**src/rtl/lc3b_iter_alu.sv**
```systemverilog
`default_nettype none
// ============================================================================
// Module   : lc3b_iter_alu
// Purpose  : Multi-cycle LC-3b ALU. Add/and/not/pass finish in one edge.
//            Shifts run iteratively, at most STEP bits per cycle, under a
//            start/busy/done handshake. The result and its NZP flags are
//            registered.
// Revision : 1.0 - initial release
// ============================================================================
module lc3b_iter_alu #(
  parameter int WIDTH   = 16,
  parameter int SHAMT_W = 4,
  parameter int STEP    = 1
) (
  input  logic             clk_i,
  input  logic             reset_i,
  input  logic             start_i,
  input  logic [3:0]       aluop_i,
  input  logic [WIDTH-1:0] a_i,
  input  logic [WIDTH-1:0] b_i,
  output logic             busy_o,
  output logic             done_o,
  output logic [WIDTH-1:0] result_o,
  output logic [2:0]       nzp_o
);

  localparam logic [3:0] OP_ADD  = 4'd0;
  localparam logic [3:0] OP_AND  = 4'd1;
  localparam logic [3:0] OP_NOT  = 4'd2;
  localparam logic [3:0] OP_SLL  = 4'd4;
  localparam logic [3:0] OP_SRL  = 4'd5;
  localparam logic [3:0] OP_SRA  = 4'd6;

  typedef enum logic [0:0] {
    ST_IDLE  = 1'b0,
    ST_SHIFT = 1'b1
  } state_t;

  state_t             state_q, state_d;
  logic [WIDTH-1:0]   acc_q, acc_d;
  logic [SHAMT_W-1:0] cnt_q, cnt_d;
  logic [3:0]         op_q, op_d;
  logic [WIDTH-1:0]   result_q, result_d;
  logic [2:0]         nzp_q, nzp_d;
  logic               done_q, done_d;

  logic [SHAMT_W-1:0] w_shamt;
  logic               w_is_shift;
  logic [WIDTH-1:0]   w_single;
  logic [31:0]        w_cnt_ext;
  logic [31:0]        w_step_amt;
  logic [WIDTH-1:0]   w_shifted;

  // Flags of a result: negative, zero, positive (exactly one set).
  function automatic logic [2:0] f_nzp(input logic [WIDTH-1:0] v);
    logic n, z;
    n = v[WIDTH-1];
    z = (v == '0);
    return {n, z, ~n & ~z};
  endfunction

  // Decode the incoming request and compute the one-edge result.
  always_comb begin
    w_shamt    = b_i[SHAMT_W-1:0];
    w_is_shift = (aluop_i == OP_SLL) || (aluop_i == OP_SRL) || (aluop_i == OP_SRA);
    case (aluop_i)
      OP_ADD:  w_single = a_i + b_i;
      OP_AND:  w_single = a_i & b_i;
      OP_NOT:  w_single = ~a_i;
      default: w_single = a_i;   // pass, reserved, and zero-length shifts
    endcase
  end

  // One shift step of min(STEP, cnt) bits on the latched accumulator.
  always_comb begin
    w_cnt_ext  = 32'(cnt_q);
    w_step_amt = (w_cnt_ext < 32'(STEP)) ? w_cnt_ext : 32'(STEP);
    case (op_q)
      OP_SLL:  w_shifted = acc_q << w_step_amt;
      OP_SRA:  w_shifted = $unsigned($signed(acc_q) >>> w_step_amt);
      default: w_shifted = acc_q >> w_step_amt;
    endcase
  end

  // Next-state logic: accept requests in IDLE, iterate shifts in SHIFT.
  always_comb begin
    state_d  = state_q;
    acc_d    = acc_q;
    cnt_d    = cnt_q;
    op_d     = op_q;
    result_d = result_q;
    nzp_d    = nzp_q;
    done_d   = 1'b0;
    case (state_q)
      ST_IDLE: begin
        if (start_i) begin
          if (w_is_shift && (w_shamt != '0)) begin
            acc_d   = a_i;
            cnt_d   = w_shamt;
            op_d    = aluop_i;
            state_d = ST_SHIFT;
          end else begin
            result_d = w_single;
            nzp_d    = f_nzp(w_single);
            done_d   = 1'b1;
          end
        end
      end
      default: begin
        acc_d = w_shifted;
        cnt_d = cnt_q - SHAMT_W'(w_step_amt);
        if (cnt_d == '0) begin
          result_d = w_shifted;
          nzp_d    = f_nzp(w_shifted);
          done_d   = 1'b1;
          state_d  = ST_IDLE;
        end
      end
    endcase
  end

  // State registers; reset discards any in-flight shift.
  always_ff @(posedge clk_i) begin
    if (reset_i) begin
      state_q  <= ST_IDLE;
      acc_q    <= '0;
      cnt_q    <= '0;
      op_q     <= '0;
      result_q <= '0;
      nzp_q    <= 3'b000;
      done_q   <= 1'b0;
    end else begin
      state_q  <= state_d;
      acc_q    <= acc_d;
      cnt_q    <= cnt_d;
      op_q     <= op_d;
      result_q <= result_d;
      nzp_q    <= nzp_d;
      done_q   <= done_d;
    end
  end

  assign busy_o   = (state_q == ST_SHIFT);
  assign done_o   = done_q;
  assign result_o = result_q;
  assign nzp_o    = nzp_q;

endmodule
`default_nettype wire
```
**config.mk**
```make
export PLATFORM = ihp-sg13g2
export DESIGN_NAME = lc3b_iter_alu
export DESIGN_NICKNAME = d
export VERILOG_FILES = /design/src/rtl/lc3b_iter_alu.sv
export SDC_FILE = /design/constraint.sdc
export NUM_CORES = 1
export LEC_CHECK = 0
export BUFFER_PORTS_ARGS = -buffer_cell sg13g2_buf_2
export CAP_MARGIN = 20
export CELL_PAD_IN_SITES_DETAIL_PLACEMENT = 0
export CELL_PAD_IN_SITES_GLOBAL_PLACEMENT = 1
export CORE_MARGIN = 25
export CORE_UTILIZATION = 46
export DETAILED_ROUTE_END_ITERATION = 8
export HOLD_SLACK_MARGIN = 0.08
export PLACE_DENSITY_LB_ADDON = 0.1
export RECOVER_POWER = 50
export SLEW_MARGIN = 40
export SYNTH_ARGS = -nofsm -noshare
export SYNTH_HDL_FRONTEND = slang
export SYNTH_SLANG_ARGS = --single-unit
```
**constraint.sdc**
```tcl
create_clock -name clk_i -period 1.95 [get_ports clk_i]
set_input_delay 0.195 -clock clk_i [delete_from_list [all_inputs] [get_ports clk_i]]
set_output_delay 0.195 -clock clk_i [all_outputs]
set_load 0.02 [all_outputs]
```
**ihp-sg13g2_excerpts/config.mk**
```make
# Excerpt of ihp-sg13g2/config.mk
# The design's config.mk overrides what is set with ?=.
export DONT_USE_CELLS += \
sg13g2_lgcp_1 \
sg13g2_sighold \
sg13g2_slgcp_1 \
sg13g2_dfrbp_2
export CORE_MARGIN ?= 17.5
export PLACE_DENSITY ?= 0.65
export MIN_ROUTING_LAYER    ?= Metal2
export MAX_ROUTING_LAYER    ?= Metal5
```
**ihp-sg13g2_excerpts/tech.lef**
```lef
# Excerpt of ihp-sg13g2/lef/sg13g2_tech.lef
LAYER Metal1
  TYPE ROUTING ;
  DIRECTION HORIZONTAL ;
  PITCH 0.42 ;
  WIDTH 0.16 ;
END Metal1
LAYER Metal2
  TYPE ROUTING ;
  DIRECTION VERTICAL ;
  PITCH 0.48 ;
  WIDTH 0.20 ;
END Metal2
LAYER Metal3
  TYPE ROUTING ;
  DIRECTION HORIZONTAL ;
  PITCH 0.42 ;
  WIDTH 0.20 ;
END Metal3
LAYER Metal4
  TYPE ROUTING ;
  DIRECTION VERTICAL ;
  PITCH 0.48 ;
  WIDTH 0.20 ;
END Metal4
LAYER Metal5
  TYPE ROUTING ;
  DIRECTION HORIZONTAL ;
  PITCH 0.42 ;
  WIDTH 0.20 ;
END Metal5
# Excerpt of ihp-sg13g2/lef/sg13g2_stdcell.lef
SITE CoreSite
  CLASS CORE ;
  SIZE 0.48 BY 3.78 ;
END CoreSite
```
**ihp-sg13g2_excerpts/setRC.tcl**
```tcl
# Excerpt of ihp-sg13g2/setRC.tcl
# kohm/um and pF/um, for estimates until the routed wires are extracted.
set_layer_rc -layer Metal2 -resistance 2.53519E-03 -capacitance 1.69121E-04
set_layer_rc -layer Metal3 -resistance 1.54329E-03 -capacitance 1.82832E-04
set_layer_rc -layer Metal4 -resistance 6.31424E-04 -capacitance 1.66454E-04
set_layer_rc -layer Metal5 -resistance 6.84051E-04 -capacitance 8.57431E-05
set_wire_rc -signal -resistance 2.07259E-03 -capacitance 1.73072E-04
set_wire_rc -clock -resistance 2.48603E-03 -capacitance 1.44812E-04
```
**ihp-sg13g2_excerpts/cells.lib**
```liberty
/* An excerpt, not the whole library; the values are those that the flow read. It holds, for a
   selection of cell families, the type with the most instances after synthesis (run 1). Some cells
   of the worst setup path after synthesis (run 1) are included. Delay tables are given for some
   arcs of that path, cut to the rows and columns near its slews and loads. Where several tables fit
   an arc's edges, the slowest sets its delay; tables that set no delay on this path are left out.
   Further tables are examples, with their first few index points only. Other cells, attributes and
   tables are omitted. */
/* ihp-sg13g2/lib/sg13g2_stdcell_typ_1p20V_25C.lib */
library (sg13g2_stdcell_typ_1p20V_25C) {
  delay_model : table_lookup;
  capacitive_load_unit (1,pf);
  leakage_power_unit : "1pW";
  time_unit : "1ns";
  voltage_unit : "1V";
  nom_temperature : 25;
  nom_voltage : 1.2;
  operating_conditions (sg13g2_stdcell_typ_1p20V_25C) {
    process : 1;
    temperature : 25;
    voltage : 1.2;
  }
  power_lut_template (POWER_7x7ds1) {
    variable_1 : input_transition_time;
    variable_2 : total_output_net_capacitance;
  }
  lu_table_template (TIMING_DELAY_7x7ds1) {
    variable_1 : input_net_transition;
    variable_2 : total_output_net_capacitance;
  }
  cell (sg13g2_a21o_1) {
    area : 12.7008;
    pin (X) {
      direction : "output";
      function : "((A1*A2)+B1)";
      timing () {
        related_pin : "A2";
        timing_sense : positive_unate;
        timing_type : combinational;
        when : "!B1";
        cell_fall (TIMING_DELAY_7x7ds1) {
          index_1 ("0.0186, 0.0966");
          index_2 ("0.001, 0.0234");
          values ( \
            "0.100553, 0.165033", \
            "0.131804, 0.196942" \
          );
        }
      }
    }
    pin (A1) {
      direction : "input";
      capacitance : 0.00271758;
    }
    pin (A2) {
      direction : "input";
      capacitance : 0.00280734;
    }
    pin (B1) {
      direction : "input";
      capacitance : 0.00263163;
    }
  }
  cell (sg13g2_a21oi_1) {
    area : 9.072;
    cell_leakage_power : 114.477;
    pin (Y) {
      direction : "output";
      function : "!((A1*A2)+B1)";
    }
    pin (A1) {
      direction : "input";
      capacitance : 0.00301392;
    }
    pin (A2) {
      direction : "input";
      capacitance : 0.00304949;
    }
    pin (B1) {
      direction : "input";
      capacitance : 0.00287829;
    }
  }
  cell (sg13g2_a221oi_1) {
    area : 14.5152;
    pin (Y) {
      direction : "output";
      function : "!((A1*A2)+(B1*B2)+C1)";
      timing () {
        related_pin : "A2";
        timing_sense : negative_unate;
        timing_type : combinational;
        when : "(A1 * B1 * !B2 * !C1)";
        cell_rise (TIMING_DELAY_7x7ds1) {
          index_1 ("0.0186, 0.0966");
          index_2 ("0.001, 0.0234");
          values ( \
            "0.118621, 0.318279", \
            "0.148888, 0.349803" \
          );
        }
      }
    }
    pin (A1) {
      direction : "input";
      capacitance : 0.00296655;
    }
    pin (A2) {
      direction : "input";
      capacitance : 0.00300247;
    }
    pin (B1) {
      direction : "input";
      capacitance : 0.00292453;
    }
    pin (B2) {
      direction : "input";
      capacitance : 0.00302059;
    }
    pin (C1) {
      direction : "input";
      capacitance : 0.0028559;
    }
  }
  cell (sg13g2_and4_1) {
    area : 14.5152;
    pin (X) {
      direction : "output";
      function : "(A*B*C*D)";
      timing () {
        related_pin : "B";
        timing_sense : positive_unate;
        timing_type : combinational;
        cell_rise (TIMING_DELAY_7x7ds1) {
          index_1 ("0.0186, 0.0966");
          index_2 ("0.001, 0.0234");
          values ( \
            "0.127583, 0.210797", \
            "0.157046, 0.240545" \
          );
        }
      }
    }
    pin (A) {
      direction : "input";
      capacitance : 0.00236977;
    }
    pin (B) {
      direction : "input";
      capacitance : 0.00249579;
    }
    pin (C) {
      direction : "input";
      capacitance : 0.00249119;
    }
    pin (D) {
      direction : "input";
      capacitance : 0.00249915;
    }
  }
  cell (sg13g2_buf_16) {
    area : 45.36;
    pin (X) {
      direction : "output";
      function : "A";
      timing () {
        related_pin : "A";
        timing_sense : positive_unate;
        timing_type : combinational;
        cell_fall (TIMING_DELAY_7x7ds1) {
          index_1 ("0.0186, 0.0966, 0.174");
          index_2 ("0.001, 0.3744");
          values ( \
            "0.0631229, 0.12956", \
            "0.100157, 0.167888", \
            "0.124746, 0.194519" \
          );
        }
      }
    }
    pin (A) {
      direction : "input";
      capacitance : 0.0170499;
    }
  }
  cell (sg13g2_nand3_1) {
    area : 9.072;
    pin (Y) {
      direction : "output";
      function : "!(A*B*C)";
      timing () {
        related_pin : "C";
        timing_sense : negative_unate;
        timing_type : combinational;
        cell_fall (TIMING_DELAY_7x7ds1) {
          index_1 ("0.0186, 0.0966, 0.174");
          index_2 ("0.001, 0.0234");
          values ( \
            "0.0571511, 0.192513", \
            "0.0828929, 0.223763", \
            "0.099889, 0.250183" \
          );
        }
      }
    }
    pin (A) {
      direction : "input";
      capacitance : 0.00287977;
    }
    pin (B) {
      direction : "input";
      capacitance : 0.00300949;
    }
    pin (C) {
      direction : "input";
      capacitance : 0.00297917;
    }
  }
  cell (sg13g2_nor2_1) {
    area : 7.2576;
    cell_leakage_power : 82.9235;
    pin (Y) {
      direction : "output";
      function : "!(A+B)";
      internal_power () {
        related_pin : "B";
        rise_power (POWER_7x7ds1) {
          index_1 ("0.0186, 0.0966, 0.174");
          index_2 ("0.001, 0.0234, 0.039");
          values ( \
            "0.00214703, 0.00254861, 0.00255102", \
            "0.00206685, 0.00230515, 0.00233929", \
            "0.00221496, 0.00228389, 0.00230219" \
          );
        }
      }
    }
    pin (A) {
      direction : "input";
      capacitance : 0.00304068;
    }
    pin (B) {
      direction : "input";
      capacitance : 0.00291906;
    }
  }
  cell (sg13g2_nor4_2) {
    area : 21.7728;
    pin (Y) {
      direction : "output";
      function : "!(A+B+C+D)";
      timing () {
        related_pin : "D";
        timing_sense : negative_unate;
        timing_type : combinational;
        cell_rise (TIMING_DELAY_7x7ds1) {
          index_1 ("0.0186, 0.0966");
          index_2 ("0.001, 0.0468");
          values ( \
            "0.0622659, 0.339914", \
            "0.0865372, 0.365531" \
          );
        }
      }
    }
    pin (A) {
      direction : "input";
      capacitance : 0.00575888;
    }
    pin (B) {
      direction : "input";
      capacitance : 0.00571716;
    }
    pin (C) {
      direction : "input";
      capacitance : 0.00567206;
    }
    pin (D) {
      direction : "input";
      capacitance : 0.00553397;
    }
  }
  cell (sg13g2_o21ai_1) {
    area : 9.072;
    cell_leakage_power : 126.64;
    pin (Y) {
      direction : "output";
      function : "!((A1+A2)*B1)";
      internal_power () {
        related_pin : "B1";
        rise_power (POWER_7x7ds1) {
          index_1 ("0.0186, 0.0966");
          index_2 ("0.001, 0.0234, 0.039");
          values ( \
            "0.00172614, 0.00224959, 0.00224182", \
            "0.00156982, 0.00200902, 0.00204874" \
          );
        }
      }
    }
    pin (A1) {
      direction : "input";
      capacitance : 0.00337155;
    }
    pin (A2) {
      direction : "input";
      capacitance : 0.0033406;
    }
    pin (B1) {
      direction : "input";
      capacitance : 0.00320963;
    }
  }
  cell (sg13g2_or4_2) {
    area : 16.3296;
    pin (X) {
      direction : "output";
      function : "(A+B+C+D)";
      timing () {
        related_pin : "D";
        timing_sense : positive_unate;
        timing_type : combinational;
        cell_rise (TIMING_DELAY_7x7ds1) {
          index_1 ("0.0186, 0.0966");
          index_2 ("0.001, 0.0468");
          values ( \
            "0.0671409, 0.139504", \
            "0.108455, 0.182004" \
          );
        }
      }
    }
    pin (A) {
      direction : "input";
      capacitance : 0.00256792;
    }
    pin (B) {
      direction : "input";
      capacitance : 0.00249513;
    }
    pin (C) {
      direction : "input";
      capacitance : 0.0024635;
    }
    pin (D) {
      direction : "input";
      capacitance : 0.00237806;
    }
  }
}
```
=== Word-level counts from Yosys, hierarchy flattened ===
Index checks and enable logic that the tools add are counted.

* Register bits after elaboration: 45
* Input bits: 39
* Output and inout port bits: 21

* Bitwise gates (word level): 9
* Shift operators: 3
* Equality and inequality tests: 9
* Mux-type cells: 25
* Magnitude comparators: 1
* Reductions and logical operators: 13
* Add/sub/neg operators: 2

{| class="wikitable"
|+ Operator list
! kind !! count
|-
| 16-bit 2-to-1 mux || 7
|-
| 16-bit case mux with 3 select lines || 1
|-
| 16-bit logical NOT || 2
|-
| 16-bit case mux with 2 select lines || 1
|-
| 4-bit by 3-bit equality test with 1-bit output (second input constant) || 5
|-
| 16-bit adder || 1
|-
| 16-bit bitwise AND || 1
|-
| 4-bit 2-to-1 mux || 4
|-
| 16-bit inverter || 1
|-
| 16-bit by 4-bit left shift with 16-bit output || 1
|-
| 16-bit by 4-bit right shift with 16-bit output || 1
|-
| 16-bit by 4-bit >>> shifter with 16-bit output || 1
|-
| 3-bit 2-to-1 mux || 4
|-
| 4-bit logical NOT || 2
|-
| 1-bit 2-to-1 mux || 8
|-
| 3-bit AND reduction || 2
|-
| 1-bit inverter || 5
|-
| 4-bit by 1-bit equality test with 1-bit output (second input constant) || 1
|-
| 4-bit by 2-bit equality test with 1-bit output (second input constant) || 1
|-
| 4-bit by 1-bit < comparator with 1-bit output (second input constant) || 1
|-
| 2-bit nonzero test || 2
|-
| 4-bit nonzero test || 1
|-
| 4-bit subtractor || 1
|-
| 1-bit bitwise AND || 2
|-
| other kinds (5) || 6
|}

=== Logic depth before layout (Yosys ltp) ===
Gate-level depths: netlist (run 1).

* Word-level depth: 9
* Mapped depth: 13

=== Worst setup path after synthesis (run 1) ===
Ideal clock, no wire load.

* Path type: input -> register
* Start: input port b_i[2]
* End: register nzp_q[1] (netlist: nzp_o[1])
* Path slack: 220 ps
* Cell stages on the path: 12
* Library setup time: 117 ps
* Data arrival time: 1,613 ps
* Cells stage by stage: buf_16 a21o_1 a21oi_2 nand3_1 buf_4 a221oi_1 or4_1 and4_1 or4_2 nand3b_1 nor4_2 a21o_1

* Word-level cells in the longest chain between the ends: 6
* Elaborated cells between the ends (all ways): 11
* Classes of those cells: add/sub (1); eq/ne (1); mux (4); bitwise (1); reduce/logical (4)

{| class="wikitable"
|+ RTL lines
! what !! line !! source
|-
| start: declaration || 20 || <nowiki>input logic [WIDTH-1:0] b_i,</nowiki>
|-
| 16-bit adder or 16-bit bitwise AND (tied branches) || 67, 68 ||
|-
| 16-bit case mux with 3 select lines || 66 || <nowiki>case (aluop_i)</nowiki>
|-
| 16-bit logical NOT || 58 || <nowiki>z = (v == '0);</nowiki>
|-
| 3-bit 2-to-1 mux || 97 || <nowiki>if (w_is_shift && (w_shamt != '0)) begin</nowiki>
|-
| 3-bit 2-to-1 mux || 96 || <nowiki>if (start_i) begin</nowiki>
|-
| 3-bit 2-to-1 mux || 94 || <nowiki>case (state_q)</nowiki>
|-
| end signal: assignment || 138 || <nowiki>nzp_q <= nzp_d;</nowiki>
|-
| end: declaration || 44 || <nowiki>logic [2:0] nzp_q, nzp_d;</nowiki>
|}

Several ways; a longest one is shown, not always the timed one. The select of a mux whose other input is x is not followed.
A chain may end at the register's enable or synchronous reset.

=== Worst setup path in the final report (run 1) ===
* Start: input port b_i[1]
* End: register nzp_q[1] (netlist: nzp_o[1])

Same word-level chain as after synthesis.

=== Cells and area after synthesis (run 1), for the excerpt's cell types ===
{| class="wikitable"
|+ Instances and area
! cell type !! count !! total area (µm²)
|-
| nor2_1 || 74 || 537.1
|-
| o21ai_1 || 67 || 607.8
|-
| a21oi_1 || 55 || 499.0
|-
| nand3_1 || 38 || 344.7
|-
| a221oi_1 || 24 || 348.4
|-
| a21o_1 || 18 || 228.6
|-
| and4_1 || 3 || 43.5
|-
| nor4_2 || 2 || 43.5
|-
| buf_16 || 1 || 45.4
|-
| or4_2 || 1 || 16.3
|-
| other types (28) || 364 || 5,475.0
|-
| all cells || 647 || 8,189.3
|}

=== Slew, load and delay along the worst setup path after synthesis (run 1) ===
Ideal clock, no wire load.

* Path type: input -> register
* Arrival at the input port: 0.1950 ns

{| class="wikitable"
|+ Arcs
! cell type !! arc !! edge in and out !! input slew (ns) !! fanout !! output load (pF) !! cell delay (ns)
|-
| buf_16 || A->X || fall->fall || 0.0000 || 9 || 0.0313 || 0.0597
|-
| a21o_1 || A2->X || fall->fall || 0.0212 || 2 || 0.0088 || 0.1239
|-
| a21oi_2 || A2->Y || fall->rise || 0.0441 || 6 || 0.0268 || 0.1370
|-
| nand3_1 || C->Y || rise->fall || 0.1369 || 1 || 0.0036 || 0.1083
|-
| buf_4 || A->X || fall->fall || 0.0628 || 6 || 0.0175 || 0.0952
|-
| a221oi_1 || A2->Y || fall->rise || 0.0298 || 3 || 0.0091 || 0.1950
|-
| or4_1 || A->X || rise->rise || 0.1818 || 1 || 0.0025 || 0.1475
|-
| and4_1 || B->X || rise->rise || 0.0293 || 1 || 0.0025 || 0.1371
|-
| or4_2 || D->X || rise->rise || 0.0371 || 2 || 0.0066 || 0.0859
|-
| nand3b_1 || C->Y || rise->fall || 0.0324 || 1 || 0.0054 || 0.0913
|-
| nor4_2 || D->Y || fall->rise || 0.0747 || 2 || 0.0062 || 0.1112
|-
| a21o_1 || A1->X || rise->rise || 0.1208 || 1 || 0.0014 || 0.1259
|}

* Data arrival time: 1.6129 ns
* Data required time: 1.8328 ns
* Path slack: 0.2199 ns

==> run_results.csv, run 1 <==
group,metric,value,unit
route,routed_wl,20.4,mm
yosys,avgSynthCellArea,12.7,um2
setup_path,crit_path_start_kind,"input port",
setup_path,crit_path_end_kind,"flop",
yosys,yosys_most_used_dff,"dfrbpq_1",
timing,slew_violations,0,
finish,area_growth,14.1,%
clocking,holdBufCountCts,0,
finish,fin_cells,816,
grt,antenna_found_initial,0,
grt,grt_max_degree,9,
clocking,cts_tree,"done",
timing,drv_fanout,0,
floorplan,initial_core_util,47.9,%
route,postRouteAntennaNets,0,
place,dp.cells,799,
clocking,numClockSinks,44,
yosys,synth.cell_area,8190,um2
timing,finalHoldViolations,0,
timing,max-slew-margin-rel,86.1,%
place,dp_hpwl,17.0,mm
pwr,p_leak,506,nW
route,drt-wirelength-per-cell,25.0,um
finish,final_util,54.7,%
route,route.detailed.drc,0,
timing,whs,136,ps
yosys,yosys-top-cells-area,"dfrbpq_1 (26%), o21ai_1 (7.4%), nor2_1 (6.6%)",
floorplan,dieHeight,183,um
floorplan,core_area,17100,um2
clocking,clock_path_buffers,2,
route,num_vias,5151,
grt,grt_pass1_wl,32.3,mm
clocking,htreeDepth,3,
yosys,ys_seq_area_share,26.3,%
route,drt_iter0_drc,356,
pwr,vdd_drop_max,8030,uV
timing,fmax,0.537,GHz
floorplan,row_count,34,
yosys,synth.distinct_cells,38,
timing,setup_viol,0,
grt,grtUsageTotal,8.18,%
timing,worstMarginPinSlew,349,ps
clocking,numCtsBuffers,9,
pwr,powerDensity,252,nW/um2
pwr,power,2.36,mW
yosys,synth_top_area_share,26.3,%
yosys,ys.warnings.count,1,
timing,period_needed,1860,ps
job,cap_violations,0,
clocking,root_buffer,"buf_4",
clocking,cts_resized,0,
yosys,synth.largest_area_cell,"dfrbpq_1",
place,portBuffers,59,
timing,skew,10.8,ps
clocking,clk_pin_slew,40,ps
route,vias_per_cell,6.31,
timing,grt_setup_unrepaired,"true",
outcome,outcome,"completed",
setup_path,arrival,1980,ps
floorplan,tapCellCount,0,
setup_path,cp_data_required_time,2070,ps
yosys,ys_seq_elements,44,
finish,final_nets,853,
yosys,synthCells,647,
timing,post-route-period-util,95.6,%
grt,grt_overflow,0,
yosys,yosysMostFrequentCell,"nor2_1",
yosys,yosys-top-cells-count,"nor2_1 (74), o21ai_1 (67), a21oi_1 (55), buf_1 (49), nand2_1 (47)",
floorplan,die_w,183,um
route,first_pass_iters,4,
setup_path,worst-path-max-fanout,6,
clocking,clk_latency,240,ps
finish,drive_gt1_share,9.19,%
floorplan,die_area,33600,um2
setup_path,rrSetupSlack,280,ps
finish,antennaDiodeCount,0,
floorplan,io_pins,60,
grt,grt_pass1_vias,5120,
clocking,cts_setup_buffers,0,
setup_path,path_class,"in2reg",
place,gp_congestion,0.491,
min_path,hp-class,"in2reg",
==> path summary, 6_finish.rpt <==
kind | start | endpoint | cells past startpoint
max | b_i[1] | nzp_o[1] | 12
min | reset_i | done_o | 2
max reg2reg | cnt_q[1] | nzp_o[1] | 10
min reg2reg | result_o[15] | result_o[15] | 2
==> routing by layer <==
| metal | vias to the layer above | share of wire (%) | GRT usage [%] | routed length, um |
|---|---|---|---|---|
| Metal5 | - | 0.049 | 0 | 10 |
| Metal4 | 2 | 3.4 | 0.0933 | 685 |
| Metal3 | 152 | 45 | 12.8 | 9170 |
| Metal2 | 2373 | 52 | 20.7 | 10600 |
| Metal1 | 2624 | - | - | - |
==> per-stage QoR <==
step	TNS, ps	worst slack [ps]	instance area, um2
after floorplan	0	220	8500
after global placement	-276	-103	9200
after detailed placement	-575	-163	9200
after CTS	0	80.6	9350
after global routing	-6.99	-6.78	9350
final	0	86.7	9350
==> power breakdown <==
group	internal [mW]	switching, mW
logic	0.262	0.392
clock network	0.176	0.217
registers	1.29	0.0239
total	1.73	0.632
==> cells by family after synthesis <==
family	count (synthesis)	synth area share, %
AO/OA/AOI/OAI	191	24.3
XOR/XNOR	10	1.77
buffers and inverters	97	11.3
flip-flops	44	26.3
multiplexers	24	5.32
other	1	0.0886
AND/OR/NAND/NOR	280	30.9
==> area by class of cell <==
| type | count | area [um2] |
|---|---|---|
| timing repair buffer | 182 | 1460 |
| clock buffer | 9 | 131 |
| inverter | 28 | 154 |
| sequential | 44 | 2160 |
| multi-input combinational | 505 | 5100 |
| fill | 1081 | 7740 |
| clock inverter | 4 | 21.8 |
| tie | 44 | 319 |
==> state kept, by name, summed over array words and instances (netlist names) <==
signal,count
cnt_q,4
done_o,1
busy_o,1
acc_q,16
op_q,4
result_o,16
nzp_o,2
==> placed cells by master (no fill, tap or decap), drive strengths merged, types with 5 or more instances in the layout <==
| master | count |
|---|---|
| nor4 | 12 |
| nor2b | 5 |
| nand4 | 9 |
| nand3b | 5 |
| nand2b | 13 |
| a221oi | 24 |
| nor3 | 24 |
| nand3 | 38 |
| xnor2 | 6 |
| a21oi | 59 |
| o21ai | 67 |
| or3 | 6 |
| and3 | 7 |
| dfrbpq | 44 |
| tiehi | 44 |
| inv | 32 |
| nand2 | 49 |
| and2 | 16 |
| a21o | 18 |
| mux2 | 24 |
| or2 | 8 |
| nor2 | 75 |
| a22oi | 23 |
| buf | 191 |
| or4 | 10 |
==> worst max-delay path, stage by stage <==
cell,delay (ps)
buf_2,70
a22oi_1,130
or4_1,190
nand3_1,200
buf_4,140
a221oi_1,190
or3_1,160
nand3_1,80
nand3_1,80
nand4_1,180
nor4_2,220
a21o_1,150
No activity file was read; power rests on OpenSTA's default activity.
==> inputs of run 2 (changes only) <==
PLACE_DENSITY = 0.86   (was default)
PLACE_DENSITY_LB_ADDON = default   (was 0.1)
==> run_results.csv, run 2 (synthesis results as in run 1) <==
group,metric,value,unit
clocking,cts_tree,"done",
clocking,holdBufCountCts,0,
setup_path,worst-path-max-fanout,5,
timing,setup_total_negative_slack,0,ps
clocking,cts_setup_buffers,0,
place,portBuffers,59,
floorplan,die_area,33600,um2
place,gp_congestion,0.503,
timing,max-slew-margin-rel,86.5,%
finish,final_util,53.7,%
timing,period_needed,1820,ps
timing,setup_viol,0,
finish,fin_cells,801,
job,cap_violations,0,
timing,layout_setup_ws,127,ps
finish,drive_gt1_share,8.61,%
timing,fmax,0.548,GHz
timing,skew,9.29,ps
route,route.detailed.drc,0,
finish,fillers,1053,
place,dp_hpwl,16.9,mm
finish,antennaDiodeCount,0,
setup_path,path_class,"in2reg",
place,place_area,9070,um2
place,preCtsSetupSlack,-90.0,ps
route,drt-wirelength-per-cell,25.3,um
clocking,cts_resized,0,
floorplan,io_pins,60,
pwr,vdd_drop_max,4720,uV
setup_path,crit_path_start_kind,"input port",
timing,finalHoldViolations,0,
floorplan,initial_core_util,47.9,%
clocking,htreeDepth,3,
setup_path,max_stage_delay,290,ps
route,postRouteAntennaNets,0,
finish,finalInstanceArea,9180,um2
outcome,outcome,"completed",
place,dp.cells,787,
floorplan,tapCellCount,0,
route,routed_wl,20.3,mm
setup_path,cp_top_family,"compound AO/OA/AOI/OAI gates",
grt,grt_pass1_wl,32.4,mm
clocking,clk_latency,240,ps
grt,antenna_found_initial,0,
floorplan,dieHeight,183,um
timing,post-route-period-util,93.5,%
grt,grt_overflow,0,
finish,final_common_cell,"buf_1",
pwr,p_leak,519,nW
grt,grtUsageTotal,8.15,%
clocking,clk_pin_slew,40,ps
min_path,hp-class,"in2reg",
clocking,numClockSinks,44,
route,num_vias,5203,
floorplan,core_area,17100,um2
route,vias_per_cell,6.50,
clocking,root_buffer,"buf_4",
route,drt_iter0_drc,432,
timing,worstMarginPinSlew,338,ps
pwr,powerDensity,254,nW/um2
timing,slew_violations,0,
setup_path,cp_slowest_cell,"a221oi_1",
clocking,numCtsBuffers,9,
finish,final_cell_mix,"buf_1 (119), nor2_1 (74), o21ai_1 (67)",
timing,drv_fanout,0,
clocking,clock_path_buffers,2,
setup_path,path_buf_inv,2,
setup_path,worstPathCellList,"buf_2 > a22oi_1 > or4_1 > buf_1 > nand2_2 > a221oi_1 > or4_1 > xor2_1 > a21o_1 > a221oi_1 > a21oi_1 > a21oi_1",
grt,grt_max_degree,9,
finish,area_growth,12.1,%
setup_path,cp_data_required_time,2060,ps
setup_path,crit_path_end_kind,"flop",
finish,final_nets,838,
floorplan,row_count,34,
setup_path,arrival,1930,ps
floorplan,die_w,183,um
grt,grt_pass1_vias,5035,
route,first_pass_iters,5,
## run 2: layout make-up
cell class,instances,area [um2],area share (%)
Multi-Input combinational cell,505,5100,55.6
Tie cell,44,319,3.48
Clock inverter,4,21.8,0.237
Inverter,28,154,1.68
Timing Repair Buffer,167,1300,14.1
Clock buffer,9,131,1.42
Sequential cell,44,2160,23.5
## run 2: power by group
group | switching [mW] | total, mW | internal (mW)
clock network | 0.208 | 0.384 | 0.176
logic | 0.389 | 0.637 | 0.249
registers | 0.0232 | 1.31 | 1.29
total | 0.620 | 2.33 | 1.71
## run 2: worst register-to-register path, stage delays in order, from the launching register on
cell      delay, ps
dfrbpq_1        200
nor3_1          250
nand2b_1        260
buf_2           190
mux2_1          160
nor4_1          170
and4_1          210
a22oi_1          60
nor2_1           70
a21o_1           80
## run 2: routing by layer
layer,GRT usage (%),wire [um]
Metal5,0,50
Metal4,0,804
Metal3,12.8,9070
Metal2,20.6,10400
## run 2: path summary, 6_finish.rpt
path	start	endpoint	slack, ps	depth (start not counted)
setup / recovery	b_i[0]	result_o[12]	130	12
hold / removal	reset_i	op_q[3]	210	3
setup reg to reg	cnt_q[1]	nzp_o[1]	180	9
hold reg to reg	result_o[1]	result_o[1]	310	2
## run 2: stage by stage
step	total power [mW]	hold slack, ps
floorplan	1.77	287
global placement	1.95	288
detailed placement	1.96	305
CTS	2.34	194
global route	2.46	204
finish	2.33	209
